This run uses the ASAP7 PDK with modified .lib files. The gates' delay, capacitance and power values were changed, so the results differ from those of the original ASAP7. The other PDK files (.lef, .gds, wire RC) are unchanged.

--- src/rtl/consumer_fsm_pkg.sv ---
// Shared types and defaults for the dual-lane consumer: merge state,
// parameter defaults and the FIFO pointer-width helper.
package consumer_pkg;

  localparam int DATA_W_DEF     = 32;
  localparam int FIFO_DEPTH_DEF = 4;
  localparam int SKID_DEF       = 2;
  localparam int ERR_W_DEF      = 16;

  typedef enum logic {
    EXPECT_L1 = 1'b0,
    EXPECT_L2 = 1'b1
  } merge_state_t;

  // Width of a pointer addressing 'depth' entries (at least one bit).
  function automatic int ptr_width(input int depth);
    int w;
    w = 1;
    while ((1 << w) < depth) w++;
    return w;
  endfunction

endpackage

--- src/rtl/consumer_fsm_if.sv ---
// Producer-facing lane inputs with stall feedback, plus the merged
// valid/ready output stream of the consumer.
interface consumer_fsm_if #(
  parameter int DATA_W = consumer_pkg::DATA_W_DEF
);
  logic [1:0]        in_valid;
  logic [DATA_W-1:0] pipeline1_outputs;
  logic [DATA_W-1:0] pipeline2_outputs;
  logic              stall_1;
  logic              stall_2;
  logic              out_valid;
  logic [DATA_W-1:0] out_data;
  logic              out_ready;

  modport master (
    output in_valid, pipeline1_outputs, pipeline2_outputs, out_ready,
    input  stall_1, stall_2, out_valid, out_data
  );

  modport slave (
    input  in_valid, pipeline1_outputs, pipeline2_outputs, out_ready,
    output stall_1, stall_2, out_valid, out_data
  );
endinterface

--- src/rtl/consumer_fsm_lane_fifo.sv ---
// Per-lane synchronous FIFO with occupancy count; push into a full FIFO is
// only accepted when a pop frees the head slot in the same cycle.
module lane_fifo
  import consumer_pkg::*;
#(
  parameter  int DATA_W = DATA_W_DEF,
  parameter  int DEPTH  = FIFO_DEPTH_DEF,
  localparam int PTR_W  = ptr_width(DEPTH),
  localparam int CNT_W  = PTR_W + 1
) (
  input  logic              clk,
  input  logic              reset,
  input  logic              clear,
  input  logic              push,
  input  logic              pop,
  input  logic [DATA_W-1:0] push_data,
  output logic [DATA_W-1:0] head_data,
  output logic [CNT_W-1:0]  count,
  output logic              full,
  output logic              empty
);

  logic [DATA_W-1:0] mem [DEPTH];
  logic [PTR_W-1:0]  wr_ptr_reg;
  logic [PTR_W-1:0]  rd_ptr_reg;
  logic [CNT_W-1:0]  count_reg;
  logic [CNT_W-1:0]  count_next;
  logic              push_ok;
  logic              pop_ok;

  assign full    = (count_reg == CNT_W'(DEPTH));
  assign empty   = (count_reg == '0);
  assign push_ok = push & (~full | pop);
  assign pop_ok  = pop & ~empty;

  always_comb begin
    count_next = count_reg;
    unique case ({push_ok, pop_ok})
      2'b10:   count_next = count_reg + CNT_W'(1);
      2'b01:   count_next = count_reg - CNT_W'(1);
      default: count_next = count_reg;
    endcase
  end

  // Pointers wrap naturally because DEPTH is a power of two.
  always_ff @(posedge clk or posedge reset) begin
    if (reset) begin
      wr_ptr_reg <= '0;
      rd_ptr_reg <= '0;
      count_reg  <= '0;
    end else if (clear) begin
      wr_ptr_reg <= '0;
      rd_ptr_reg <= '0;
      count_reg  <= '0;
    end else begin
      if (push_ok) wr_ptr_reg <= wr_ptr_reg + PTR_W'(1);
      if (pop_ok)  rd_ptr_reg <= rd_ptr_reg + PTR_W'(1);
      count_reg <= count_next;
    end
  end

  always_ff @(posedge clk) begin
    if (push_ok && !clear) mem[wr_ptr_reg] <= push_data;
  end

  // Head is read combinationally so the merge sees a word the cycle after it lands.
  assign head_data = mem[rd_ptr_reg];
  assign count     = count_reg;

endmodule

--- src/rtl/consumer_fsm.sv ---
// Dual-lane sink: buffers each lane, merges them in even/odd order onto a
// valid/ready stream, and checks the merged sequence against a running count.
module consumer_fsm
  import consumer_pkg::*;
#(
  parameter int DATA_W     = DATA_W_DEF,
  parameter int FIFO_DEPTH = FIFO_DEPTH_DEF,
  parameter int SKID       = SKID_DEF,
  parameter int ERR_W      = ERR_W_DEF
) (
  input  logic             clk,
  input  logic             reset,
  input  logic             clear,
  consumer_fsm_if.slave    bus,
  output logic [ERR_W-1:0] err_count,
  output logic             mismatch,
  output logic             overflow
);

  localparam int CNT_W    = ptr_width(FIFO_DEPTH) + 1;
  localparam int STALL_AT = FIFO_DEPTH - SKID;

  merge_state_t      state_reg;
  logic [DATA_W-1:0] exp_reg;
  logic [ERR_W-1:0]  err_count_reg;
  logic              mismatch_reg;
  logic              overflow_reg;

  logic [DATA_W-1:0] lane_data  [2];
  logic [DATA_W-1:0] lane_head  [2];
  logic [CNT_W-1:0]  lane_count [2];
  logic [1:0]        lane_full;
  logic [1:0]        lane_empty;
  logic [1:0]        lane_push;
  logic [1:0]        lane_pop;
  logic [1:0]        lane_drop;
  logic [1:0]        lane_stall;

  logic              sel;
  logic              out_valid;
  logic [DATA_W-1:0] out_data;
  logic              xfer;

  assign lane_data[0] = bus.pipeline1_outputs;
  assign lane_data[1] = bus.pipeline2_outputs;

  assign sel       = (state_reg == EXPECT_L2);
  assign out_valid = ~lane_empty[sel];
  assign out_data  = out_valid ? lane_head[sel] : '0;
  assign xfer      = out_valid & bus.out_ready & ~clear;

  for (genvar gi = 0; gi < 2; gi++) begin : g_lane
    assign lane_pop[gi]   = xfer & (sel == (gi == 1));
    assign lane_push[gi]  = bus.in_valid[gi] & ~clear;
    assign lane_drop[gi]  = bus.in_valid[gi] & lane_full[gi] & ~lane_pop[gi] & ~clear;
    assign lane_stall[gi] = (lane_count[gi] >= CNT_W'(STALL_AT));

    lane_fifo #(
      .DATA_W (DATA_W),
      .DEPTH  (FIFO_DEPTH)
    ) u_fifo (
      .clk       (clk),
      .reset     (reset),
      .clear     (clear),
      .push      (lane_push[gi]),
      .pop       (lane_pop[gi]),
      .push_data (lane_data[gi]),
      .head_data (lane_head[gi]),
      .count     (lane_count[gi]),
      .full      (lane_full[gi]),
      .empty     (lane_empty[gi])
    );
  end

  always_ff @(posedge clk or posedge reset) begin
    if (reset) begin
      state_reg     <= EXPECT_L1;
      exp_reg       <= '0;
      err_count_reg <= '0;
      mismatch_reg  <= 1'b0;
      overflow_reg  <= 1'b0;
    end else begin
      if (|lane_drop) overflow_reg <= 1'b1;
      if (clear) begin
        state_reg <= EXPECT_L1;
        exp_reg   <= '0;
      end else if (xfer) begin
        state_reg <= (state_reg == EXPECT_L1) ? EXPECT_L2 : EXPECT_L1;
        exp_reg   <= exp_reg + DATA_W'(1);
        if (out_data != exp_reg) begin
          mismatch_reg <= 1'b1;
          if (err_count_reg != '1) err_count_reg <= err_count_reg + ERR_W'(1);
        end
      end
    end
  end

  assign bus.stall_1   = lane_stall[0];
  assign bus.stall_2   = lane_stall[1];
  assign bus.out_valid = out_valid;
  assign bus.out_data  = out_data;
  assign err_count     = err_count_reg;
  assign mismatch      = mismatch_reg;
  assign overflow      = overflow_reg;

endmodule

--- src/flat_wrapper.sv ---
// flat-port wrapper written by rule: the top's interface ports become plain ports
module consumer_fsm_flat import consumer_pkg::*;
#(
  parameter int DATA_W     = DATA_W_DEF,
  parameter int FIFO_DEPTH = FIFO_DEPTH_DEF,
  parameter int SKID       = SKID_DEF,
  parameter int ERR_W      = ERR_W_DEF
)
  (clk, reset, clear, err_count, mismatch, overflow, bus_in_valid, bus_pipeline1_outputs, bus_pipeline2_outputs, bus_out_ready, bus_stall_1, bus_stall_2, bus_out_valid, bus_out_data);
  consumer_fsm_if #(.DATA_W(DATA_W)) bus_i ();
  input  logic clk;
  input  logic reset;
  input  logic clear;
  output logic [ERR_W-1:0] err_count;
  output logic mismatch;
  output logic overflow;
  input wire logic [$bits(bus_i.in_valid)-1:0] bus_in_valid;
  input wire logic [$bits(bus_i.pipeline1_outputs)-1:0] bus_pipeline1_outputs;
  input wire logic [$bits(bus_i.pipeline2_outputs)-1:0] bus_pipeline2_outputs;
  input wire logic [$bits(bus_i.out_ready)-1:0] bus_out_ready;
  output wire logic [$bits(bus_i.stall_1)-1:0] bus_stall_1;
  output wire logic [$bits(bus_i.stall_2)-1:0] bus_stall_2;
  output wire logic [$bits(bus_i.out_valid)-1:0] bus_out_valid;
  output wire logic [$bits(bus_i.out_data)-1:0] bus_out_data;
  assign bus_i.in_valid = bus_in_valid;
  assign bus_i.pipeline1_outputs = bus_pipeline1_outputs;
  assign bus_i.pipeline2_outputs = bus_pipeline2_outputs;
  assign bus_i.out_ready = bus_out_ready;
  assign bus_stall_1 = bus_i.stall_1;
  assign bus_stall_2 = bus_i.stall_2;
  assign bus_out_valid = bus_i.out_valid;
  assign bus_out_data = bus_i.out_data;
  consumer_fsm #(.DATA_W(DATA_W), .FIFO_DEPTH(FIFO_DEPTH), .SKID(SKID), .ERR_W(ERR_W)) u_core (.clk(clk), .reset(reset), .clear(clear), .bus(bus_i), .err_count(err_count), .mismatch(mismatch), .overflow(overflow));
endmodule
--- config.mk ---
export PLATFORM = asap7
export DESIGN_NAME = consumer_fsm_flat
export DESIGN_NICKNAME = d
export VERILOG_FILES = /design/src/rtl/consumer_fsm_pkg.sv /design/src/rtl/consumer_fsm_if.sv /design/src/rtl/consumer_fsm_lane_fifo.sv /design/src/rtl/consumer_fsm.sv /design/src/flat_wrapper.sv
export SDC_FILE = /design/constraint.sdc
export NUM_CORES = 1
export LEC_CHECK = 0
export BC_NLDM_LIB_FILES = /design/modified/asap7sc7p5t_AO_RVT_FF_nldm_211120.lib /design/modified/asap7sc7p5t_INVBUF_RVT_FF_nldm_220122.lib /design/modified/asap7sc7p5t_OA_RVT_FF_nldm_211120.lib /design/modified/asap7sc7p5t_SIMPLE_RVT_FF_nldm_211120.lib /design/modified/asap7sc7p5t_SEQ_RVT_FF_nldm_220123.lib
export BUFFER_PORTS_ARGS = -buffer_cell BUFx3_ASAP7_75t_R
export CORE_MARGIN = 0.5
export CORE_UTILIZATION = 45
export CORNER = BC
export DETAILED_ROUTE_END_ITERATION = 6
export MAX_ROUTING_LAYER = M5
export PLACE_DENSITY = 0.67
export SLEW_MARGIN = 20
export SYNTH_ARGS = -nofsm -noshare
export SYNTH_HDL_FRONTEND = slang
export SYNTH_HIERARCHICAL = 1
export SYNTH_MINIMUM_KEEP_SIZE = 0
export SYNTH_SLANG_ARGS = --single-unit
--- constraint.sdc ---
# times in ps, capacitances in fF
create_clock -name clk -period 285 [get_ports clk]
set_input_delay 14.25 -clock clk [delete_from_list [all_inputs] [get_ports clk]]
set_output_delay 14.25 -clock clk [all_outputs]
set_load 10 [all_outputs]
--- asap7_excerpts/config.mk ---
# From asap7/config.mk (excerpt)
# The design's config.mk overrides what is set with ?=.
export DONT_USE_CELLS          = *x1p*_ASAP7* *xp*_ASAP7*
export DONT_USE_CELLS          += SDF* ICG*
export PLACE_DENSITY ?= 0.60
export MIN_ROUTING_LAYER       ?= M2
export MIN_CLK_ROUTING_LAYER   ?= M4
export MAX_ROUTING_LAYER       ?= M7
--- asap7_excerpts/tech.lef ---
# From asap7/lef/asap7_tech_1x_201209.lef (excerpt)
LAYER M1
  TYPE ROUTING ;
  DIRECTION VERTICAL ;
  PITCH 0.036 ;
  WIDTH 0.018 ;
END M1
LAYER M2
  TYPE ROUTING ;
  DIRECTION HORIZONTAL ;
  WIDTH 0.018 ;
  PITCH 0.045 0.036 ;
END M2
LAYER M3
  TYPE ROUTING ;
  DIRECTION VERTICAL ;
  PITCH 0.036 ;
  WIDTH 0.018 ;
END M3
LAYER M4
  TYPE ROUTING ;
  DIRECTION HORIZONTAL ;
  PITCH 0.048 ;
  WIDTH 0.024 ;
END M4
LAYER M5
  TYPE ROUTING ;
  DIRECTION VERTICAL ;
  PITCH 0.048 ;
  WIDTH 0.024 ;
END M5
LAYER M6
  TYPE ROUTING ;
  DIRECTION HORIZONTAL ;
  PITCH 0.064 ;
  WIDTH 0.032 ;
END M6
LAYER M7
  TYPE ROUTING ;
  DIRECTION VERTICAL ;
  PITCH 0.064 ;
  WIDTH 0.032 ;
  TYPE ROUTING ;
  DIRECTION VERTICAL ;
END M7
# From asap7/lef/asap7sc7p5t_28_R_1x_220121a.lef (excerpt)
SITE asap7sc7p5t
  CLASS CORE ;
  SIZE 0.054 BY 0.270 ;
END asap7sc7p5t
--- asap7_excerpts/setRC.tcl ---
# From asap7/setRC.tcl (excerpt)
# Resistance in kohm and capacitance in fF, per um of wire. Final timing uses extracted values instead.
set_layer_rc -layer M2 -resistance 4.62311E-02 -capacitance 1.84542E-01
set_layer_rc -layer M3 -resistance 3.63251E-02 -capacitance 1.53955E-01
set_layer_rc -layer M4 -resistance 2.03083E-02 -capacitance 1.89434E-01
set_layer_rc -layer M5 -resistance 1.93005E-02 -capacitance 1.71593E-01
set_layer_rc -layer M6 -resistance 1.18619E-02 -capacitance 1.76146E-01
set_layer_rc -layer M7 -resistance 1.25311E-02 -capacitance 1.47030E-01
set_wire_rc -signal -resistance 3.23151E-02 -capacitance 1.73323E-01
set_wire_rc -clock -resistance 5.13971E-02 -capacitance 1.44549E-01
--- asap7_excerpts/modified/cells.lib ---
/* modified .lib (not the original values) */
/* Excerpt of the modified library that the flow read. It holds, for a selection of cell families,
   the type with the most instances after synthesis of run 1. It also covers part of the worst setup
   path after synthesis of run 1. Some of that path's arcs have their delay table, with only the
   index points near the path's slews and loads. Where several tables fit an arc's edges, the
   slowest sets its delay; tables that set no delay on this path are left out. Further tables are
   examples, with their first few index points only. Units and nominal conditions, the same in each
   file, are given once. Everything else is left out. */
/* /design/modified/asap7sc7p5t_AO_RVT_FF_nldm_211120.lib (modified) */
library (asap7sc7p5t_AO_RVT_FF_nldm_211120) {
  delay_model : table_lookup;
  capacitive_load_unit (1,ff);
  leakage_power_unit : "1pW";
  time_unit : "1ps";
  voltage_unit : "1V";
  nom_voltage : 0.77;
  lu_table_template (delay_template_7x7_x1) {
    variable_1 : input_net_transition;
    variable_2 : total_output_net_capacitance;
  }
  power_lut_template (power_template_7x7_x1) {
    variable_1 : input_transition_time;
    variable_2 : total_output_net_capacitance;
  }
  cell (AO21x1_ASAP7_75t_R) {
    area : 0.08748;
    leakage_power () {
      value : 36.9068;
    }
    pin (Y) {
      direction : output;
      function : "(A1 * A2) + (B)";
      internal_power () {
        related_pin : "B";
        when : "(!A1 * !A2)";
        rise_power (power_template_7x7_x1) {
          index_1 ("5, 10, 20");
          index_2 ("0.72, 1.44, 2.88");
          values ( \
            "0.133282, 0.139553, 0.14499", \
            "0.126883, 0.132042, 0.13767", \
            "0.123136, 0.127813, 0.133756" \
          );
        }
      }
    }
    pin (A1) {
      direction : input;
      capacitance : 0.731609;
    }
    pin (A2) {
      direction : input;
      capacitance : 0.748324;
    }
    pin (B) {
      direction : input;
      capacitance : 0.748666;
    }
  }
  cell (AO32x1_ASAP7_75t_R) {
    area : 0.11664;
    pin (Y) {
      direction : output;
      function : "(A1 * A2 * A3) + (B1 * B2)";
      timing () {
        related_pin : "A3";
        timing_sense : positive_unate;
        timing_type : combinational;
        when : "(A1 * A2 * B1 * !B2)";
        cell_fall (delay_template_7x7_x1) {
          index_1 ("5, 10");
          index_2 ("5.76, 11.52, 23.04");
          values ( \
            "32.0561, 44.2957, 68.3542", \
            "33.1421, 45.391, 69.4513" \
          );
        }
      }
    }
    pin (A1) {
      direction : input;
      capacitance : 0.656001;
    }
    pin (A2) {
      direction : input;
      capacitance : 0.55429;
    }
    pin (A3) {
      direction : input;
      capacitance : 0.610589;
    }
    pin (B1) {
      direction : input;
      capacitance : 0.573373;
    }
    pin (B2) {
      direction : input;
      capacitance : 0.522845;
    }
  }
}
/* /design/modified/asap7sc7p5t_INVBUF_RVT_FF_nldm_220122.lib (modified) */
library (asap7sc7p5t_INVBUF_RVT_FF_nldm_211120) {
  lu_table_template (delay_template_7x7_x1) {
    variable_1 : input_net_transition;
    variable_2 : total_output_net_capacitance;
  }
  cell (BUFx2_ASAP7_75t_R) {
    area : 0.0729;
    leakage_power () {
      value : 33.9217;
    }
    pin (Y) {
      direction : output;
      function : "A";
    }
    pin (A) {
      direction : input;
      capacitance : 0.69245;
    }
  }
  cell (BUFx3_ASAP7_75t_R) {
    area : 0.08748;
    pin (Y) {
      direction : output;
      function : "A";
      timing () {
        related_pin : "A";
        timing_sense : positive_unate;
        timing_type : combinational;
        cell_rise (delay_template_7x7_x1) {
          index_1 ("5, 10");
          index_2 ("5.76, 11.52, 23.04");
          values ( \
            "14.0666, 18.6904, 27.6362", \
            "15.368, 19.9852, 28.9323" \
          );
        }
      }
    }
    pin (A) {
      direction : input;
      capacitance : 0.832216;
    }
  }
  cell (INVx1_ASAP7_75t_R) {
    area : 0.04374;
    leakage_power () {
      value : 21.8529;
    }
    pin (Y) {
      direction : output;
      function : "!A";
      timing () {
        related_pin : "A";
        timing_sense : negative_unate;
        timing_type : combinational;
        cell_rise (delay_template_7x7_x1) {
          index_1 ("5, 10");
          index_2 ("0.72, 1.44");
          values ( \
            "3.03736, 4.19227", \
            "3.90171, 5.17572" \
          );
        }
      }
    }
    pin (A) {
      direction : input;
      capacitance : 0.615344;
    }
  }
}
/* /design/modified/asap7sc7p5t_OA_RVT_FF_nldm_211120.lib (modified) */
library (asap7sc7p5t_OA_RVT_FF_nldm_211120) {
  lu_table_template (delay_template_7x7_x1) {
    variable_1 : input_net_transition;
    variable_2 : total_output_net_capacitance;
  }
  cell (OA211x2_ASAP7_75t_R) {
    area : 0.11664;
    leakage_power () {
      value : 82.4025;
    }
    pin (Y) {
      direction : output;
      function : "(A1 * B * C) + (A2 * B * C)";
      timing () {
        related_pin : "B";
        timing_sense : positive_unate;
        timing_type : combinational;
        when : "(A1 * A2 * C)";
        cell_fall (delay_template_7x7_x1) {
          index_1 ("5, 10");
          index_2 ("1.44, 2.88, 5.76");
          values ( \
            "24.0366, 26.7428, 31.0415", \
            "25.5252, 28.2283, 32.5369" \
          );
        }
      }
    }
    pin (A1) {
      direction : input;
      capacitance : 0.422109;
    }
    pin (A2) {
      direction : input;
      capacitance : 0.444927;
    }
    pin (B) {
      direction : input;
      capacitance : 0.340873;
    }
    pin (C) {
      direction : input;
      capacitance : 0.348864;
    }
  }
}
/* /design/modified/asap7sc7p5t_SIMPLE_RVT_FF_nldm_211120.lib (modified) */
library (asap7sc7p5t_SIMPLE_RVT_FF_nldm_250407) {
  lu_table_template (delay_template_7x7) {
    variable_1 : input_net_transition;
    variable_2 : total_output_net_capacitance;
  }
  power_lut_template (power_template_7x7) {
    variable_1 : input_transition_time;
    variable_2 : total_output_net_capacitance;
  }
  cell (AND4x1_ASAP7_75t_R) {
    area : 0.10206;
    cell_leakage_power : 23.7311;
    leakage_power () {
      value : 23.7311;
    }
    pin (Y) {
      direction : output;
      function : "(A * B * C * D)";
      timing () {
        related_pin : "D";
        timing_sense : positive_unate;
        timing_type : combinational;
        cell_rise (delay_template_7x7) {
          index_1 ("5, 10, 20");
          index_2 ("0.72, 1.44");
          values ( \
            "16.8017, 19.0537", \
            "17.2673, 19.5172", \
            "18.0786, 20.3281" \
          );
        }
      }
      internal_power () {
        related_pin : "D";
        rise_power (power_template_7x7) {
          index_1 ("5, 10, 20");
          index_2 ("0.72, 1.44");
          values ( \
            "0.415728, 0.423603", \
            "0.405043, 0.412767", \
            "0.393707, 0.400379" \
          );
        }
      }
    }
    pin (A) {
      direction : input;
      capacitance : 0.565527;
    }
    pin (B) {
      direction : input;
      capacitance : 0.527919;
    }
    pin (C) {
      direction : input;
      capacitance : 0.526415;
    }
    pin (D) {
      direction : input;
      capacitance : 0.541848;
    }
  }
  cell (NAND2x1_ASAP7_75t_R) {
    area : 0.08748;
    cell_leakage_power : 35.0509;
    leakage_power () {
      value : 35.0509;
    }
    pin (Y) {
      direction : output;
      function : "(!A) + (!B)";
      timing () {
        related_pin : "A";
        timing_sense : negative_unate;
        timing_type : combinational;
        cell_fall (delay_template_7x7) {
          index_1 ("10, 20, 40");
          index_2 ("0.72, 1.44, 2.88");
          values ( \
            "4.76451, 5.98015, 8.15118", \
            "5.57088, 6.97314, 9.45116", \
            "6.52927, 8.31565, 11.3021" \
          );
        }
      }
    }
    pin (A) {
      direction : input;
      capacitance : 0.852394;
    }
    pin (B) {
      direction : input;
      capacitance : 0.853634;
    }
  }
  cell (NOR2x1_ASAP7_75t_R) {
    area : 0.08748;
    cell_leakage_power : 22.019;
    leakage_power () {
      value : 22.019;
    }
    pin (Y) {
      direction : output;
      function : "(!A * !B)";
      timing () {
        related_pin : "A";
        timing_sense : negative_unate;
        timing_type : combinational;
        cell_rise (delay_template_7x7) {
          index_1 ("5, 10, 20");
          index_2 ("0.72, 1.44, 2.88");
          values ( \
            "5.21697, 6.66946, 9.51034", \
            "6.15405, 7.6529, 10.508", \
            "7.36131, 9.14835, 12.3208" \
          );
        }
      }
    }
    pin (A) {
      direction : input;
      capacitance : 0.936918;
    }
    pin (B) {
      direction : input;
      capacitance : 0.949603;
    }
  }
  cell (OR4x1_ASAP7_75t_R) {
    area : 0.10206;
    cell_leakage_power : 25.2673;
    leakage_power () {
      value : 25.2673;
    }
    pin (Y) {
      direction : output;
      function : "(A) + (B) + (C) + (D)";
      timing () {
        related_pin : "A";
        timing_sense : positive_unate;
        timing_type : combinational;
        cell_rise (delay_template_7x7) {
          index_1 ("5, 10, 20");
          index_2 ("0.72, 1.44");
          values ( \
            "6.24284, 7.53182", \
            "7.13484, 8.42537", \
            "8.36442, 9.68068" \
          );
        }
      }
    }
    pin (A) {
      direction : input;
      capacitance : 0.722623;
    }
    pin (B) {
      direction : input;
      capacitance : 0.67501;
    }
    pin (C) {
      direction : input;
      capacitance : 0.673567;
    }
    pin (D) {
      direction : input;
      capacitance : 0.693487;
    }
  }
  cell (TIEHIx1_ASAP7_75t_R) {
    area : 0.04374;
    cell_leakage_power : 0.33729;
    leakage_power () {
      value : 0.33729;
    }
    pin (H) {
      direction : output;
      function : "1";
    }
  }
  cell (XOR2x2_ASAP7_75t_R) {
    area : 0.16038;
    cell_leakage_power : 75.7056;
    leakage_power () {
      value : 75.7056;
    }
    pin (Y) {
      direction : output;
      function : "(A * !B) + (!A * B)";
      timing () {
        related_pin : "B";
        timing_sense : non_unate;
        timing_type : combinational;
        cell_rise (delay_template_7x7) {
          index_1 ("20, 40, 80, 160");
          index_2 ("1.44, 2.88");
          values ( \
            "18.7125, 20.444", \
            "21.6355, 23.3592", \
            "25.8965, 27.6225", \
            "32.1966, 33.926" \
          );
        }
      }
    }
    pin (A) {
      direction : input;
      capacitance : 0.866369;
    }
    pin (B) {
      direction : input;
      capacitance : 0.941114;
    }
  }
}
/* /design/modified/asap7sc7p5t_SEQ_RVT_FF_nldm_220123.lib (modified) */
library (asap7sc7p5t_SEQ_RVT_FF_nldm_220123) {
  lu_table_template (delay_template_7x7) {
    variable_1 : input_net_transition;
    variable_2 : total_output_net_capacitance;
  }
  power_lut_template (passive_power_template_7x1) {
    variable_1 : input_transition_time;
  }
  cell (DFFASRHQNx1_ASAP7_75t_R) {
    area : 0.37908;
    pin (QN) {
      direction : output;
      function : "IQN";
      timing () {
        related_pin : "CLK";
        timing_sense : non_unate;
        timing_type : rising_edge;
        cell_rise (delay_template_7x7) {
          index_1 ("5, 10, 20");
          index_2 ("1.44, 2.88");
          values ( \
            "36.4282, 41.6749", \
            "37.8009, 43.0501", \
            "40.2383, 45.487" \
          );
        }
      }
    }
    pin (CLK) {
      direction : input;
      capacitance : 0.4629;
    }
    pin (D) {
      direction : input;
      capacitance : 0.573555;
    }
    pin (RESETN) {
      direction : input;
      capacitance : 0.738676;
    }
    pin (SETN) {
      direction : input;
      capacitance : 1.0713;
    }
    ff (IQN,IQNN) {
      clear : "!SETN";
      clocked_on : "CLK";
      next_state : "!D";
      preset : "!RESETN";
    }
  }
  cell (DFFHQNx1_ASAP7_75t_R) {
    area : 0.2916;
    leakage_power () {
      value : 117.544;
    }
    pin (QN) {
      direction : output;
      function : "IQN";
    }
    pin (CLK) {
      direction : input;
      capacitance : 0.480249;
      internal_power () {
        when : "(!D * !QN)";
        fall_power (passive_power_template_7x1) {
          index_1 ("5, 10");
          values ( \
            "0.481759, 0.47787" \
          );
        }
      }
    }
    pin (D) {
      direction : input;
      capacitance : 0.571642;
    }
    ff (IQN,IQNN) {
      clocked_on : "CLK";
      next_state : "!D";
    }
  }
}
(results with the modified .lib)
* Word level (Yosys, flattened, before mapping)
Memory sizes are Yosys's and may differ from the RTL's.
Cells that the tools add are included.
** Operators by class
- Order comparisons :: 4
- Shift operators :: 0
- Reductions and logical operators :: 15
- Mux-type cells :: 27
- Divide/modulo/power cells :: 0
- Multiply operators :: 0
- Bitwise logic cells :: 28
- Add/sub/neg operators :: 10
- Equality and inequality tests :: 8
** Operators by type and width (count)
- 32-bit two-way mux :: 6
- 32-bit by 1-bit adder with 32-bit output (second input constant) :: 1
- 32-bit != test :: 1
- 16-bit by 1-bit adder with 16-bit output (second input constant) :: 1
- 1-bit AND :: 16
- 2-bit two-way mux :: 8
- 16-bit != test (second input constant) :: 1
- 3-bit case mux with 2 select lines :: 2
- 2-bit nonzero test :: 5
- 1-bit two-way mux :: 9
- 1-bit NOT :: 9
- 2-bit by 1-bit adder with 2-bit output (second input constant) :: 4
- 3-bit by 1-bit adder with 3-bit output (second input constant) :: 2
- 3-bit equality test (second input constant) :: 2
- 3-bit by 2-bit greater-or-equal comparator with 1-bit output (second input constant) :: 2
- 3-bit zero test :: 2
- 3-bit two-way mux :: 2
- 3-bit nonzero test :: 2
- 3-bit by 1-bit subtractor with 3-bit output (second input constant) :: 2
- 2-bit by 1-bit equality test with 1-bit output (second input constant) :: 2
- 2-bit equality test (second input constant) :: 2
- 4-bit AND reduction :: 1
- 3-bit AND reduction :: 1
- 2-bit greater-or-equal comparator (second input constant) :: 1
- other kinds (6) :: 8
** Storage, ports and cells
- Memories kept :: 2
- Logic and storage cells :: 105
- Register bits :: 65
- Latch bits :: 0
- Bits in writable memories :: 256
- Bits of input ports :: 70
- Bits in read-only memories :: 0
** Memory list
- u_core.g_lane[0].u_fifo.mem :: words 4, width 32, read ports 1, clocked after Yosys merged registers in 0, wr ports 1, line consumer_fsm_lane_fifo.sv:23 : logic [DATA_W-1:0] mem [DEPTH];
- u_core.g_lane[1].u_fifo.mem :: words 4, width 32, read ports 1, clocked after Yosys merged registers in 0, wr ports 1, line consumer_fsm_lane_fifo.sv:23

* Longest topological paths before layout
Gate-level depths: netlist of run 1.
- Depth after elaboration :: 12
- Gate-level depth with buffers :: 15
- Mapped depth without buffers :: 10

* Hierarchy
Netlist of run 1, hierarchy kept.
** By module, submodules not included
- lane_fifo :: cells an instance 804, times used 2, area each 97.147 µm², seq. area each 39.978 µm²
- consumer_fsm :: cells an instance 669, times used 1, area each 80.073 µm², seq. area each 19.333 µm²

* Least setup slack after synthesis of run 1
No wires, ideal clock.
- Path kind :: flip-flop to flip-flop
- Start :: register u_core.g_lane[0].u_fifo.rd_ptr_reg[0]
- End :: register u_core.err_count_reg[13] (netlist: u_core/err_count[13])
- Data required time :: 271.8 ps
- Library setup time :: 13.2 ps
- Stages on the path, launching flop included :: 13
- Buffers on the path :: 3
- Path slack :: -4.8 ps
- Period minus slack after synthesis :: 289.8 ps
- Data arrival time :: 276.6 ps
- Cells stage by stage :: DFFASRHQNx1 BUFx2 BUFx2 NAND2x1 OA211x2 AO21x1 AO32x1 XOR2x2 AND4x1 AND4x1 BUFx3 AND3x4 OA33x2
** RTL lines
- start: declaration :: line consumer_fsm_lane_fifo.sv:25 : logic [PTR_W-1:0] rd_ptr_reg;
- start signal: assignment :: line consumer_fsm_lane_fifo.sv:57 : if (pop_ok) rd_ptr_reg <= rd_ptr_reg + PTR_W'(1);
- end signal: assignment :: line consumer_fsm.sv:92 : if (err_count_reg != '1) err_count_reg <= err_count_reg + ERR_W'(1);
- end: declaration :: line consumer_fsm.sv:25 : logic [ERR_W-1:0] err_count_reg;

* Worst setup path after layout of run 1
- Start :: register u_core.g_lane[0].u_fifo.count_reg[0]
- End :: memory u_core/g_lane[0].u_fifo/mem[1][8] in the netlist's numbering
** On the way
- Word-level cells in the longest chain between the ends :: 12
- Elaborated cells on any way between the ends :: 14
- Those cells by class :: 1 x eq/ne; 4 x mux; 7 x bitwise; 2 x reduce/logical
** Ends and longest elaborated chain
- start: declaration :: line consumer_fsm_lane_fifo.sv:26 : logic [CNT_W-1:0] count_reg;
- start signal: assignment :: line consumer_fsm_lane_fifo.sv:58 : count_reg <= count_next;
- 3-bit zero test :: line consumer_fsm_lane_fifo.sv:32 : assign empty = (count_reg == '0);
- via u_core.lane_empty[0] :: line consumer_fsm.sv:33 : logic [1:0] lane_empty;
- 1-bit two-way mux (implied by the code) (2 in series) :: line consumer_fsm.sv:48 : assign out_valid = ~lane_empty[sel];
- 1-bit NOT :: line consumer_fsm.sv:48
- 1-bit AND (2 in series) :: line consumer_fsm.sv:50 : assign xfer = out_valid & bus.out_ready & ~clear;
- 1-bit AND :: line consumer_fsm.sv:53 : assign lane_pop[gi] = xfer & (sel == (gi == 1));
- via u_core.lane_pop[0] :: line consumer_fsm.sv:35 : logic [1:0] lane_pop;
- 1-bit OR :: line consumer_fsm_lane_fifo.sv:33 : assign push_ok = push & (~full | pop);
- 1-bit AND :: line consumer_fsm_lane_fifo.sv:33
- 1-bit logical AND :: line consumer_fsm_lane_fifo.sv:63 : if (push_ok && !clear) mem[wr_ptr_reg] <= push_data;
- 1-bit two-way mux :: line consumer_fsm_lane_fifo.sv:63
- 1-bit two-way mux (implied by the code) :: line consumer_fsm_lane_fifo.sv:63
- end: declaration :: line consumer_fsm_lane_fifo.sv:23
The timed path passes the listed nets, and every way through them passes these cells. The select of a mux whose other input is x is not followed.

* Use of the excerpt's cells after synthesis of run 1
** Cells by type
- INVx1 :: count 357, area 15.615 µm²
- DFFHQNx1 :: count 256, area 74.650 µm²
- AND4x1 :: count 190, area 19.391 µm²
- AO21x1 :: count 188, area 16.446 µm²
- BUFx2 :: count 149, area 10.862 µm²
- OR4x1 :: count 121, area 12.349 µm²
- OA211x2 :: count 106, area 12.364 µm²
- NAND2x1 :: count 94, area 8.223 µm²
- NOR2x1 :: count 77, area 6.736 µm²
- DFFASRHQNx1 :: count 65, area 24.640 µm²
- BUFx3 :: count 19, area 1.662 µm²
- XOR2x2 :: count 17, area 2.726 µm²
- AO32x1 :: count 8, area 0.933 µm²
- TIEHIx1 :: count 3, area 0.131 µm²
- types not in the excerpt (27) :: count 627, area 67.637 µm²
- all cells :: count 2277, area 274.366 µm²

* Worst setup path after synthesis of run 1, arc by arc
No wires, ideal clock.
** Start of the path
- Path kind :: flip-flop to flip-flop
- Launch clock arrival :: 0.0 ps
** Arcs
- DFFASRHQNx1 :: arc CLK -> QN, edge in and out rise -> rise, slew at the input 0.0 ps, fanout 4, output load 2.77 fF, cell delay 39.9 ps
- BUFx2 :: arc A -> Y, edge in and out rise -> rise, slew at the input 24.1 ps, fanout 10, output load 6.92 fF, cell delay 22.5 ps
- BUFx2 :: arc A -> Y, edge in and out rise -> rise, slew at the input 20.6 ps, fanout 10, output load 8.52 fF, cell delay 23.8 ps
- NAND2x1 :: arc A -> Y, edge in and out rise -> fall, slew at the input 24.6 ps, fanout 1, output load 0.34 fF, cell delay 5.0 ps
- OA211x2 :: arc B -> Y, edge in and out fall -> fall, slew at the input 5.1 ps, fanout 1, output load 0.75 fF, cell delay 22.8 ps
- AO21x1 :: arc B -> Y, edge in and out fall -> fall, slew at the input 8.9 ps, fanout 1, output load 0.61 fF, cell delay 14.0 ps
- AO32x1 :: arc A3 -> Y, edge in and out fall -> fall, slew at the input 6.2 ps, fanout 2, output load 10.94 fF, cell delay 43.3 ps
- XOR2x2 :: arc B -> Y, edge in and out fall -> rise, slew at the input 51.0 ps, fanout 2, output load 1.08 fF, cell delay 22.4 ps
- AND4x1 :: arc D -> Y, edge in and out rise -> rise, slew at the input 5.9 ps, fanout 1, output load 0.54 fF, cell delay 16.3 ps
- AND4x1 :: arc D -> Y, edge in and out rise -> rise, slew at the input 7.3 ps, fanout 1, output load 0.83 fF, cell delay 17.4 ps
- BUFx3 :: arc A -> Y, edge in and out rise -> rise, slew at the input 8.6 ps, fanout 6, output load 6.56 fF, cell delay 15.6 ps
- AND3x4 :: arc A -> Y, edge in and out rise -> rise, slew at the input 14.1 ps, fanout 6, output load 3.40 fF, cell delay 17.1 ps
- OA33x2 :: arc B3 -> Y, edge in and out rise -> rise, slew at the input 8.9 ps, fanout 1, output load 0.57 fF, cell delay 16.5 ps
** End of the path
- Data arrival time :: 276.6 ps
- Data required time :: 271.8 ps
- Path slack :: -4.8 ps

(results with the modified .lib)
==> results of run 1 <==
## kinds of logic (layout without fill, tap and decap cells)
kind of cell	Yosys count	in the layout	synth area share, %
flops	321	321	36.2
buf+inv	554	876	11.8
compound gates	626	626	24.2
xor+xnor	33	33	1.93
other cells	3	65	0.0478
simple gates	740	740	25.8
## path summary, 6_finish.rpt
kind                                                         end  slack [ps]  depth (start not counted)
max                            u_core/g_lane[0].u_fifo/mem[1][8]           4                         12
min                                              u_core/mismatch        -0.5                          5
max reg2reg                    u_core/g_lane[0].u_fifo/mem[1][8]           4                         12
min reg2reg                    u_core/g_lane[1].u_fifo/mem[2][0]          33                          1
max in group asynchronous                    u_core/err_count[2]         201                          8
min in group asynchronous  u_core/g_lane[0].u_fifo/rd_ptr_reg[0]          11                          7
## final cells by class
type / count / area (um^2) / share of cell area (%)
Clock inverter: 10 / 1.41 / 0.452
Tie cell: 65 / 2.84 / 0.908
Clock buffer: 20 / 5.57 / 1.78
Timing Repair Buffer: 488 / 40.4 / 12.9
Tap cell: 182 / 5.31 / 1.69
Inverter: 358 / 15.7 / 5.00
Sequential cell: 321 / 99.3 / 31.7
Multi-Input combinational cell: 1399 / 143 / 45.6
## metal layers
metal | global-route usage [%] | routed length [um] | up-vias
M1 | - | - | 8581
M2 | 30.7 | 2760 | 12364
M3 | 25.3 | 3450 | 1452
M4 | 2.78 | 754 | 120
M5 | 2.01 | 138 | 0
M6 | - | 0 | 0
M7 | - | 0 | -
## worst min-delay path: stages
cell    delay, ps
BUFx2           9
BUFx2          10
BUFx3          14
NOR2x1         12
AO21x1         14
## layout by cell type, fill, tap and decap left out, types with 2 or more instances in the layout
cell type | synthesis | routed
BUFx8 | 0 | 3
INVx1 | 357 | 360
BUFx2 | 149 | 290
BUFx6f | 28 | 20
OA33x2 | 3 | 3
NAND3x1 | 9 | 9
AO32x1 | 8 | 7
AO21x1 | 188 | 184
OAI21x1 | 22 | 22
OR3x1 | 62 | 62
BUFx10 | 0 | 2
AO21x2 | 172 | 176
BUFx4f | 0 | 6
INVx3 | 0 | 2
NOR2x1 | 77 | 77
OR2x2 | 9 | 9
AOI22x1 | 9 | 9
AND4x1 | 190 | 189
TIEHIx1 | 3 | 65
XNOR2x2 | 15 | 15
AND3x1 | 97 | 97
OR4x1 | 121 | 121
BUFx16f | 0 | 16
OR5x1 | 11 | 11
DFFHQNx1 | 256 | 256
AND2x2 | 63 | 63
BUFx3 | 19 | 170
OA211x2 | 106 | 106
AO211x2 | 16 | 16
XOR2x2 | 17 | 17
DFFASRHQNx1 | 65 | 65
NAND2x2 | 2 | 2
OA21x2 | 76 | 76
OA22x2 | 4 | 4
NAND2x1 | 94 | 94
AOI21x1 | 19 | 19
## power groups by stage
| stage | Clock [mW] | Sequential [mW] | Combinational [mW] |
|---|---|---|---|
| 3_3_place_gp | 0 | 1.55 | 1.54 |
| 2_1_floorplan | 0 | 1.54 | 1.32 |
| 5_1_grt | 1.08 | 1.54 | 1.71 |
| 3_5_place_dp | 0 | 1.56 | 1.56 |
| 6_report | 1.03 | 1.53 | 1.64 |
| 4_1_cts | 1.04 | 1.53 | 1.63 |
## what timing repair did
action / in CTS / in global routing
hold buffers: 290 / 0
setup endpoints to repair: 0 / 19
endpoints found under the hold margin: 317 / 0
resized for setup: 0 / 16
## through the flow
step / utilization, % / total power, mW / cells / hold slack (ps)
after floorplan: - / 2.86 / 2339 / 8.78
after global placement: 47.0 / 3.10 / 2522 / 25.3
after detailed placement: 47.0 / 3.11 / 2523 / 24.7
after CTS: 51.7 / 4.20 / 2843 / 0.262
after global routing: 51.8 / 4.33 / 2843 / 1.03
final: 51.8 / 4.20 / 2843 / -0.541
==> flow_results.org, run 1 <==
** Status
- Status :: finished, violations left
- Violations in the final reports :: hold timing

** Floorplanning
- Number of placement rows :: about 90
- I/O pin count :: roughly 120
- The die covers between 600 and 700 um^2.
- Core outline area :: about 610 um^2
- Once the floorplan was initialized, standard cells occupied ~45% of the core.
- Die Ht :: approximately 26 um
- Measured along the x axis, the die boundary spans between 20 and 30 um.

** CTS
- Sinks on Clock Net :: about 320
- Worst-Skew Late Latency :: approximately 63 ps
- After clock tree synthesis, the setup repair step added 0 buffers.
- Count of H-tree levels built during CTS :: 1
- Clock-pin slew was measured on the worst setup and hold paths at between 15 and 20 ps.
- CTS tree :: built
- TritonCTS buffer count :: 17
- In this run the deepest clock path goes through 3 buffers.
- Cell chosen for the clock root :: BUFx8

** STA
- The total count of hold-check failures in the final report came to 1.
- At the pin with the least slew margin, the transition time is between 200 and 250 ps.
- Post-layout worst setup margin :: 3.86 ps
- Max-Slew Margin vs Limit :: a little under a quarter
- Setup repair after global routing missed its margin :: false
- The final max-slew violation count is 0.
- The worst path needs between 200 and 300 ps of the cycle, external delays included.
- The final critical path takes up a little over nine tenths of the cycle.
- Worst clock skew on the final layout :: approximately 8.4 ps
- Derived from the worst setup path, the maximum achievable clock frequency is 3560 MHz.
- Summed negative setup slack over all endpoints :: 0 ps
- Setup violation total in the final timing report :: 0
- On the final layout, the worst hold slack is -0.541 ps.

** Logic synthesis
- Among all flip-flop cells after synthesis, the most frequent one is DFFHQNx1.
- Asr flop ratio synth :: between 20 and 25%
- Post-synthesis sequential area ratio :: between 30% and 40%
- The synthesized netlist occupies a cell area of ~270 um^2.
- Summed over all instances, the cell type with the most area after synthesis is DFFHQNx1.
- Each instance of the synthesized netlist takes up on average 0.120 um^2.
- Synthesis inferred 321 register bits.
- Yosys instantiated no cell more often than INVx1.
- Synthesized netlist cell count :: about 2300
- Top cell types by occurrence after synthesis :: INVx1, DFFHQNx1, AND4x1
- Yosys printed 35 warnings.
- Leading post-synthesis cells by cell area :: DFFHQNx1, DFFASRHQNx1, AND4x1
- In this run the biggest area consumer among cell types represents 27.2% of the synthesized area.
- Count of different cell masters after synthesis :: a little over 40

** Global route
- Global routing usage summed across all routing layers :: between 10% and 20%
- Vias in the first global route :: 20165
- Largest net degree at the start of global routing :: 97
- Sum of overflow across all layers after global routing :: 0
- Wire length of the first global-routing pass :: 10.8 mm

** Setup path
- Critical path startpoint category :: register
- Of all nets on the critical path, the largest fanout is 34.
- On the critical path, the stage with the largest delay is an instance of DFFASRHQNx1.
- Buf/Inv on CP :: 3
- The critical path goes through AND3x1 -> AND2x4 -> AO211x2 -> NOR2x1 -> AND2x2 -> OR2x2 -> OA211x2 -> BUFx3 -> AND3x1 -> BUFx2 -> AO21x2 -> BUFx2.
- The startpoint identified for the worst register-to-register timing path is u_core/g_lane[0].u_fifo/count[0].
- STA puts the critical path data arrival time at 334 ps.
- Start point of the critical path :: u_core/g_lane[0].u_fifo/count[0]
- WP data required :: ~340 ps
- The critical path in this run is classified as register to register.
- Nature of the critical path endpoint :: register
- On the worst path, the slowest cell contributes a delay of around 51 ps.
- Cell type group with the largest total delay on the critical path :: simple AND/OR/NAND/NOR gates

** Layout
- Nets@finish :: 2720
- The register with the most flip-flops in the layout has 256 of them.
- 0 antenna diodes ended up in the layout.
- Filler cells :: 3152
- In the final layout, the share of cells above drive strength 1 is 38.0%.
- Layout overhead on the synthesized area :: 14.2%
- Post-route cell area :: between 300 and 400 um^2

** Job
- The tool flagged a number of max-cap violations equal to 0.

** Routing
- Average detailed-routed wire length per instance :: 2.50 um
- Routed Wire Length :: between 7 and 8 mm
- Number of vias per cell :: ~7.9
- Antenna Violating Nets Remaining :: 0
- Detailed router's first-iteration violation count :: roughly 570
- Number of remaining DRC errors :: 0
- Summing over every cut layer, the via total after detailed routing is roughly 23000.
- Detailed-routing iteration count for the pre-antenna-repair pass :: 4

** Power
- In this run the power density over the cells is roughly 13000 nW/um^2.
- Internal power of the cells :: between 2 and 3 mW
- Per report_power, the combinational group accounts for 39.1% of the total.
- Per report_power, the sequential group accounts for between 30% and 40% of the total.
- Net switching component of the power :: between 1.5 and 2 mW
- Clock power frac :: between 20% and 30%
- In this run switching power makes up 40.5% of total power.
- Pleak :: 109 nW
- Worst vdd ir :: about 5 mV

** Placement
- During placement, the flow inserted port buffers numbering ~120.
- Placement Cell Area :: between 200 and 300 um^2
- Post-Place Worst Slack :: 13.4 ps
- Detailed placement finished with a half-perimeter wire length of ~4.7 mm.
- GPL Wtd Cong :: 0.654

** Hold path
- Min-Delay Startpoint :: clear
- The worst hold path belongs to the class input port to register.
Note: power is estimated with default switching activity, not from simulation.
==> run 2: changes to the inputs <==
ABC_AREA = 1   (was default)
(results with the modified .lib)
==> run 2 against run 1 <==
  * Sequential power is 3% lower
  * Clock skew is 0.70 ps lower
  * Via count is 14% lower
  * Sequential share of layout area is 1.2 points lower
  * Power is 13% higher
  * The run now ends clean
  * First-iteration DRC count is 50% lower
  * Count of clock-buffer cells in the layout is 3 higher
  * Highest routed layer unchanged
  * Global-route usage is 2.6 points lower
  * Worst setup slack better by 7.8 ps
  * Critical path depth is 6 higher
  * Routed wire length is 19% lower
==> flow_results.org, run 2 <==
** Floorplanning
- The die boundary width is 25.8 um (+0.52%).
- The number of standard-cell rows in the floorplan is 91 (unchanged).
- Die Ht :: 25.8 um (+0.52%)
- The initial cell density of the core was 45.6% (+0.29 points).
- I/O pin count :: 123 (unchanged)
- The floorplan die area came to 667 um^2 (+1.0%).
- Core outline area :: 608 um^2 (+0.44%)

** Logic synthesis
- The most common cell in the synthesized netlist is NAND2x1.
- The share of flip-flops with an asynchronous set or reset after synthesis came to 20.2% (unchanged).
- The area of the mapped netlist was 277 um^2 (+1.1%).
- The share of synthesized area occupied by flip-flops and latches came to 35.8% (-0.39 points).
- Most used flip-flop cell after synthesis :: DFFHQNx1
- Synthesized netlist cell count :: 2283 (+0.26%)
- Count of different cell masters after synthesis :: 41 (unchanged)
- Area share of the largest cell type after synthesis :: 26.9% (-0.29 points)
- The synthesized design spends more area on one cell type than any other, namely DFFHQNx1.
- Number of warning messages in the yosys log :: 35 (unchanged)
- Top cell types by occurrence after synthesis :: NAND2x1, INVx1, NOR2x1
- Synth Register Bits :: 321 (unchanged)
- The average cell area after synthesis is 0.121 um^2 (+0.82%).
- Yosys attributes the largest share of cell area to DFFHQNx1, NAND2x1, NOR2x1.

** Setup path
- Critical path startpoint category :: register
- The worst register-to-register path ends at u_core/err_count[15].
- For this design, the slowest cell found on the critical path is DFFASRHQNx1.
- Nature of the critical path endpoint :: register
- The critical path in this run is classified as register to register.
- Crit path largest cell delay :: 45 ps (-6 ps)
- Cells along the critical path :: INVx1 -> BUFx6f -> AO21x1 -> AO21x1 -> NAND2x1 -> NAND2x1 -> NAND2x1 -> NAND2x2 -> XNOR2x1 -> INVx1 -> NOR2x1 -> NAND2x1 -> NOR2x1 -> NAND2x1 -> NOR2x1 -> NOR2x2 -> NAND2x1 -> NAND2x2
- Worst-path fanout max :: 38 (+12%)
- Most frequent cell on the critical path :: NAND2x1
- Worst reg2reg setup slack :: 12 ps (+8 ps)
- Among cell families on the critical path, the largest total delay comes from simple AND/OR/NAND/NOR gates.
- The startpoint identified for the worst register-to-register timing path is u_core/g_lane[1].u_fifo/rd_ptr_reg[0].
- Critical path data arrival time :: 318 ps (-16 ps)
- The count of buffering cells on the critical path with inverters included came to 3 (unchanged).
- WP data required :: 330 ps (-8 ps)
- The path length in cells of the critical path came to 18 (+6).
- Cells on worst reg2reg path :: 18 (+6)

** Placement
- Buffers added on ports :: 122 (unchanged)
- Post-Place Worst Slack :: 20.0 ps (+6.53 ps)
- GPL Wtd Cong :: 0.648 (-0.89%)
- Total half-perimeter wirelength after legalization and detailed placement :: 4.16 mm (-12%)
- # placed instances :: 2586 (+2.5%)

** Layout
- The post-layout net count was 2894 (+6.4%).
- The number of flip-flops in the largest register was 256 (unchanged).
- The share of cells above drive strength 1 came to 31.9% (-6.1 points).
- The count of placed standard cells in the final layout, fillers left out is 3016 (+6.1%).
- In the layout the commonest cells are BUFx2, NAND2x1, INVx1.
- Count of antenna diodes in the layout :: 0 (unchanged)
- Commonest non-fill, non-tap cell in the layout :: BUFx2
- Relative to the synthesized area, the layout overhead comes to 17.5%.

** STA
- Minimum clock period :: 273 ps (-7.82 ps)
- The sum of negative setup slack is 0 ps (unchanged).
- The achievable frequency came to 3660 MHz (+2.9%).
- Final Max Tran Viols :: 0 (unchanged)
- Worst clock skew on the final layout :: 7.72 ps (-0.695 ps)
- The worst hold-check slack is 2.12 ps (+2.67 ps).
- Endpoints failing hold :: 0 (-1)
- Worst slew pin tran :: 117 ps (-128 ps)
- The least setup slack across all paths after layout was 11.7 ps (+7.82 ps).
- Setup repair after global routing missed its margin :: false
- The headroom to the max-slew limit is 63.5% (+40 points).
- The number of failing setup endpoints in the final timing report came to 0 (unchanged).
- Post-route fraction of the period consumed by the critical path :: 95.9% (-2.7 points)

** Power
- The total power divided by cell area is 14500 nW/um^2 (+8.4%).
- Internal power of the cells :: 2.65 mW (+6.0%)
- Pleak :: 108 nW (-1.3%)
- Portion of total power attributed to combinational logic :: 47.0% (+7.9 points)
- Part of the power in registers :: 31.5% (-4.8 points)
- The switching power is 2.09 mW (+23%).
- The power share of the clock group came to 21.5% (-3.1 points).
- The worst supply voltage drop on vdd was 5.34 mV (+6.1%).
- The net switching fraction of the power was 44.1% (+3.6 points).

** CTS
- The maximum buffer depth of the clock tree is 3 (unchanged).
- Cell chosen for the clock root :: BUFx8
- The TritonCTS sink count came to 321 (unchanged).
- Post-CTS Setup Bufs :: 0 (unchanged)
- The total CTS buffers came to 17 (unchanged).
- Count of H-tree levels built during CTS :: 1 (unchanged)
- The clock edge transition at the registers on the reported setup and hold paths came to 13 ps (-6 ps).
- CTS tree :: built
- Worst-Skew Late Latency :: 61 ps (-2 ps)

** Routing
- Number of vias per cell :: 6.40 (-19%)
- Detailed router's first-iteration violation count :: 283 (-50%)
- The M3 wire length was 2.99 mm (-13%).
- The highest metal layer carrying signal wires in the routed design is M5.
- The post-route DRC violation count came to 0 (unchanged).
- Total vias in the final route :: 19294 (-14%)
- The routed wire length per instance was 1.92 um (-23%).
- Detailed-routing iteration count for the pre-antenna-repair pass :: 4 (unchanged)
- The wire length on M4 is 371 um (-51%).
- The total wire length came to 5.78 mm (-19%).
- M2 Routed Length :: 2.28 mm (-18%)
- Antenna Violating Nets Remaining :: 0 (unchanged)

** Status
- The run finished with clean final reports.

** Global route
- Largest net degree at the start of global routing :: 64 (-34%)
- The wire length of the first global-routing pass came to 9.23 mm (-14%).
- Global routing usage summed across all routing layers :: 13.6% (-2.6 points)
- The number of global-route vias before repair came to 18649 (-7.5%).
- Sum of overflow across all layers after global routing :: 0 (unchanged)

** Job
- The max-capacitance violation count was 0 (unchanged).

** Hold path
- The worst hold path begins at clear.
- Number of cells on the worst hold path :: 5 (unchanged)
- Hold Path Sink :: u_core/mismatch
- Hold Path Class :: input port to register
## run 2: worst max path at each step
stage                                                startpoint                            endpoint  slack (ps)
after floorplan                u_core/g_lane[0].u_fifo/count[0]  u_core/g_lane[0].u_fifo/mem[1][10]          24
after global placement         u_core/g_lane[0].u_fifo/count[0]  u_core/g_lane[0].u_fifo/mem[3][17]          24
after detailed placement       u_core/g_lane[0].u_fifo/count[0]  u_core/g_lane[0].u_fifo/mem[3][17]          20
after CTS                      u_core/g_lane[0].u_fifo/count[0]   u_core/g_lane[0].u_fifo/mem[3][6]          12
after global routing      u_core/g_lane[1].u_fifo/rd_ptr_reg[0]                u_core/err_count[15]           6
final                     u_core/g_lane[1].u_fifo/rd_ptr_reg[0]                u_core/err_count[15]          12
## run 2: area by class of cell
type / count / area [um^2]
repair buffers: 570 / 45.0
clock buffers: 23 / 6.20
well taps: 182 / 5.31
fillers: 3295 / 282
multi-input cells: 1519 / 152
flip-flops and latches: 321 / 99.3
clock inverters: 6 / 0.467
tie cells: 65 / 2.84
inverters: 330 / 14.5
## run 2: through the flow
| stage | power, mW | instance area, um^2 | util [%] |
|---|---|---|---|
| after floorplan | 3.32 | 280 | - |
| after global placement | 3.61 | 290 | 47.7 |
| after detailed placement | 3.63 | 290 | 47.7 |
| after CTS | 4.76 | 326 | 53.6 |
| after global routing | 4.91 | 326 | 53.6 |
| final | 4.74 | 326 | 53.6 |
## run 2: kinds of logic after synthesis
family          Yosys count  synth area share (%)
flops                   321                  35.8
simple gates           1017                  35.5
compound gates          438                  15.6
xor+xnor                 64                  3.82
buf+inv                 440                  9.22
other cells               3                0.0473
## run 2: worst register-to-register path, delay by kind of cell (launching register included)
kind                   cells  stage delay [ps]
flip-flops                 1               45
AO/OA/AOI/OAI              2               59
XOR/XNOR                   1               14
buffers and inverters      3               33
AND/OR/NAND/NOR           12              108
## run 2: power by group through the flow
stage	combinational [mW]	clock (mW)	sequential, mW
floorplan	1.83	0	1.50
global placement	2.10	0	1.52
detailed placement	2.11	0	1.52
CTS	2.23	1.03	1.49
global route	2.33	1.08	1.51
finish	2.23	1.02	1.49
## run 2: what timing repair did
action	4_1_cts	5_1_grt
hold endpoints to repair	339	0
resized for setup	0	2
hold buffers	401	0
endpoints found under the setup margin	0	24
## run 2: per-layer routing
layer | track usage (%) | vias up
M7 | - | -
M6 | - | 0
M2 | 24.4 | 10449
M5 | 1.82 | 0
M3 | 23.1 | 736
M4 | 1.32 | 134
M1 | - | 7975
==> run 3: changes to the inputs <==
CTS_BUF_LIST = BUFx16f_ASAP7_75t_R   (was default)
SYNTH_HIERARCHICAL = default   (was 1)
SYNTH_MINIMUM_KEEP_SIZE = default   (was 0)
(results with the modified .lib)
==> run 3 against run 2 <==
  * Clock power about the same
  * Global-route usage increased by 0.18 points
  * Routed wire length shrank 1.4%
  * Die area fell by 2.2%
  * Area after synthesis down 2.3%
  * Final cell count down 12%
  * Sequential share of layout area is 1.4 points higher
  * Cell area fell by 4.4%
  * Critical endpoint is now u_core.err_count[15]
  * Largest power group unchanged
==> flow_results.org, run 3 <==
** Placement
- The instance area after placement came to 283 um^2 (-2.5%).
- Buffers added on ports :: 122 (unchanged)
- The detailed-placement wirelength estimate is 4.00 mm (-3.8%).
- GPL Wtd Cong :: 0.646 (-0.29%)
- # placed instances :: 2337 (-9.6%)

** Floorplanning
- The number of primary I/O pins came to 123 (unchanged).
- The die boundary width is 25.5 um (-1.1%).
- The core footprint was 594 um^2 (-2.2%).
- The die outline height was 25.5 um (-1.1%).
- Number of placement rows :: 90 (-1.1%)
- The floorplan die area is 652 um^2 (-2.2%).
- The initial cell density of the core came to 45.6% (-0.068 points).

** Hold path
- The min-delay analysis places its worst path in the category input port to register.

** STA
- The achievable frequency was 3760 MHz (+2.8%).
- Tightest hold margin :: 0.625 ps (-1.50 ps)
- The share of the clock period used by the worst path came to 93.3% (-2.6 points).
- The final max-slew violation count was 0 (unchanged).
- Max-Slew Margin vs Limit :: 66.0% (+2.5 points)
- The final critical-path required period is 266 ps (-7.49 ps).
- The transition time at the pin with the least slew margin came to 109 ps (-8.04 ps).
- Endpoints failing hold :: 0 (unchanged)
- The sum of negative setup slack was 0 ps (unchanged).
- Setup repair after global routing left no endpoint under its margin.
- The final worst clock skew is 7.88 ps (+0.166 ps).
- Setup violation total in the final timing report :: 0 (unchanged)

** Logic synthesis
- The number of synthesized register bits is 321 (unchanged).
- Yosys attributes the largest share of cell area to DFFHQNx1, NAND2x1, NAND3x1.
- The fraction of post-synthesis cell area in the top cell type by area was 27.6% (+0.64 points).
- Most frequently used cell type in the post-synthesis netlist :: NAND2x1
- Number of warning messages in the yosys log :: 1 (-97%)
- Post-synthesis sequential area ratio :: 36.7% (+0.85 points)
- The number of instances in the synthesized netlist was 2043 (-11%).
- The area of the mapped netlist is 271 um^2 (-2.3%).
- Top cell types by occurrence after synthesis :: NAND2x1, NOR2x1, DFFHQNx1
- The average cell area after synthesis is 0.133 um^2 (+9.2%).
- Asr flop ratio synth :: 20.2% (unchanged)
- The post-synthesis cell type count came to 39 (-4.9%).
- Cell accounting for the most synthesized area :: DFFHQNx1
- Most used flip-flop cell after synthesis :: DFFHQNx1

** Setup path
- Setup Crit Path Kind :: register to register
- The data arrival time of the critical path was 306 ps (-12 ps).
- Crit path largest cell delay :: 43 ps (-2 ps)
- The count of buffering cells on the critical path with inverters included was 3 (unchanged).
- The slowest stage of the critical path belongs to the cell DFFASRHQNx1.
- Broken down by cell family, the worst path's largest delay share belongs to simple AND/OR/NAND/NOR gates.
- Traced cell by cell, the critical path runs through BUFx3 -> AND4x1 -> NOR2x2 -> BUFx6f -> NAND3x1 -> XOR2x2 -> NOR2x1 -> NAND2x1 -> NOR2x1 -> NAND2x1 -> NOR2x1 -> NOR2x2 -> INVx1 -> OAI21x1.
- Most frequent cell on the critical path :: NOR2x1
- Critical path startpoint category :: register
- Nature of the critical path endpoint :: register
- WP data required :: 325 ps (-4 ps)
- Worst-path fanout max :: 35 (-7.9%)

** Routing
- Routed length on M4 :: 353 um (-4.9%)
- M2 Routed Length :: 2.34 mm (+2.9%)
- The number of DRC violations after detailed-routing iteration 0 was 362 (+28%).
- Routed Wire Length :: 5.70 mm (-1.4%)
- Detailed-routing iteration count for the pre-antenna-repair pass :: 4 (unchanged)
- Average detailed-routed wire length per instance :: 2.14 um (+11%)
- M3 wirelength from detailed routing :: 2.88 mm (-3.7%)
- The remaining antenna violation count came to 0 (unchanged).
- The detailed-route via count was 18370 (-4.8%).
- Number of remaining DRC errors :: 0 (unchanged)
- The routed via count divided by cell count was 6.89 (+7.7%).

** Global route
- Sum of overflow across all layers after global routing :: 0 (unchanged)
- The combined global-route utilization of all metal layers is 13.8% (+0.18 points).
- The maximum number of pins on one net before global-route repair came to 49 (-23%).
- Wire length of the first global-routing pass :: 8.95 mm (-3.0%)
- The number of global-route vias before repair came to 17324 (-7.1%).

** Layout
- Most used cells in the layout excluding fill and tap cells :: NAND2x1, BUFx2, NOR2x1
- Post-route cell area :: 311 um^2 (-4.4%)
- The sequential standard cell area came to 99.3 um^2 (unchanged).
- The library cell used most frequently in the layout, excluding fill and tap cells, is NAND2x1.
- The multi-input gate area in the final layout came to 151 um^2 (-0.88%).
- Layout overhead on the synthesized area :: 15.0%
- The number of diodes added for antenna fixing was 0 (unchanged).
- The share of cells above drive strength 1 was 31.5% (-0.38 points).
- Filler cells :: 3098 (-6.0%)
- The number of flip-flops in the largest register is 256 (unchanged).
- Nets@finish :: 2547 (-12%)
- Number of non-filler instances in the completed layout :: 2667 (-12%)

** CTS
- Clock-pin transition on the worst setup and hold timing paths :: 21 ps (+8 ps)
- The cts-stage hold buffer count came to 301 (-25%).
- Sinks on Clock Net :: 321 (unchanged)
- The post-cts gate resize count came to 0 (unchanged).
- CTS tree :: built
- The total CTS buffers came to 16 (-1).
- The insertion delay to the later sink of the worst-skew pair is 55 ps (-6 ps).
- Cell chosen for the clock root :: BUFx16f
- Clock Tree Buf Depth :: 3 (unchanged)
- Count of H-tree levels built during CTS :: 1 (unchanged)
- Post-CTS Setup Bufs :: 0 (unchanged)

** Status
- The flow ran to the end, and the final reports show no timing, DRC or antenna violations.

** Power
- The sequential power share was 27.7% (-3.8 points).
- Internal power of the cells :: 4.19 mW (+58%)
- Worst vdd ir :: 10.0 mV (+88%)
- The leakage power of the design was 107 nW (-0.43%).
- The net switching fraction of the power was 49.2% (+5.2 points).
- The power share of the combinational group came to 60.0% (+13 points).
- Power after layout :: 8.25 mW (+74%)
- The switching power came to 4.06 mW (+94%).
- The total power divided by cell area came to 26500 nW/um^2 (+82%).
- The power share of the clock group was 12.3% (-9.2 points).

** Job
- Maxcap violations :: 0 (unchanged)
[run 3: worst register-to-register path: stages, from the launching register on]
cell and delay [ps]:
DFFASRHQNx1 43, BUFx3 15, AND4x1 21, NOR2x2 8, BUFx6f 21, NAND3x1 45
XOR2x2 21, NOR2x1 5, NAND2x1 7, NOR2x1 8, NAND2x1 8, NOR2x1 9
NOR2x2 23, INVx1 11, OAI21x1 9
[run 3: kinds of logic (layout without fill, tap and decap cells)]
family	count (synthesis)	in the layout	share of synthesized area (%)
buf+inv	306	686	7.57
compound gates	389	389	15.3
other cells	1	65	0.0161
flops	321	321	36.7
simple gates	949	949	35.9
xor+xnor	77	77	4.56
[run 3: final cells by class]
cell class / instances / area share (%)
tie: 65 / 0.913
clock buffer: 17 / 1.75
tap: 180 / 1.69
clock inverter: 11 / 0.431
sequential: 321 / 31.9
inverter: 189 / 2.70
timing repair buffer: 469 / 12.2
multi-input combinational: 1415 / 48.5
[run 3: worst paths after layout]
kind / start / endpoint / slack, ps / cells after the start
setup / recovery: u_core.sel / u_core.err_count[15] / 19 / 14
hold / removal: bus_in_valid[0] / u_core.g_lane[0].u_fifo.wr_ptr_reg[0] / 0.6 / 6
hold reg to reg: u_core.g_lane[1].u_fifo.mem[0][30] / u_core.g_lane[1].u_fifo.mem[0][30] / 30 / 1
max in group asynchronous: reset / u_core.exp_reg[16] / 233 / 6
min in group asynchronous: reset / u_core.err_count[2] / 12 / 6
setup reg to reg: u_core.sel / u_core.err_count[15] / 19 / 14
[run 3: power groups by stage]
stage / Clock [mW] / Combinational (mW) / Sequential, mW
detailed placement: 0 / 4.78 / 2.32
CTS: 1.02 / 4.96 / 2.29
floorplan: 0 / 4.08 / 2.27
global route: 1.06 / 5.17 / 2.32
global placement: 0 / 4.74 / 2.31
finish: 1.01 / 4.95 / 2.28
[run 3: per-stage QoR]
step,util (%),worst slack [ps]
after floorplan,-,66.0
after global placement,47.6,37.1
after detailed placement,47.6,32.9
after CTS,52.4,28.4
after global routing,52.4,15.2
final,52.4,19.2
[run 3: metal layers]
layer	vias up	part of all wire [%]	global-route usage, %
M6	0	0	-
M4	104	6.2	1.36
M1	7277	-	-
M3	734	51	22.6
M2	10255	41	25.9
M7	-	0	-
M5	0	2.2	1.61
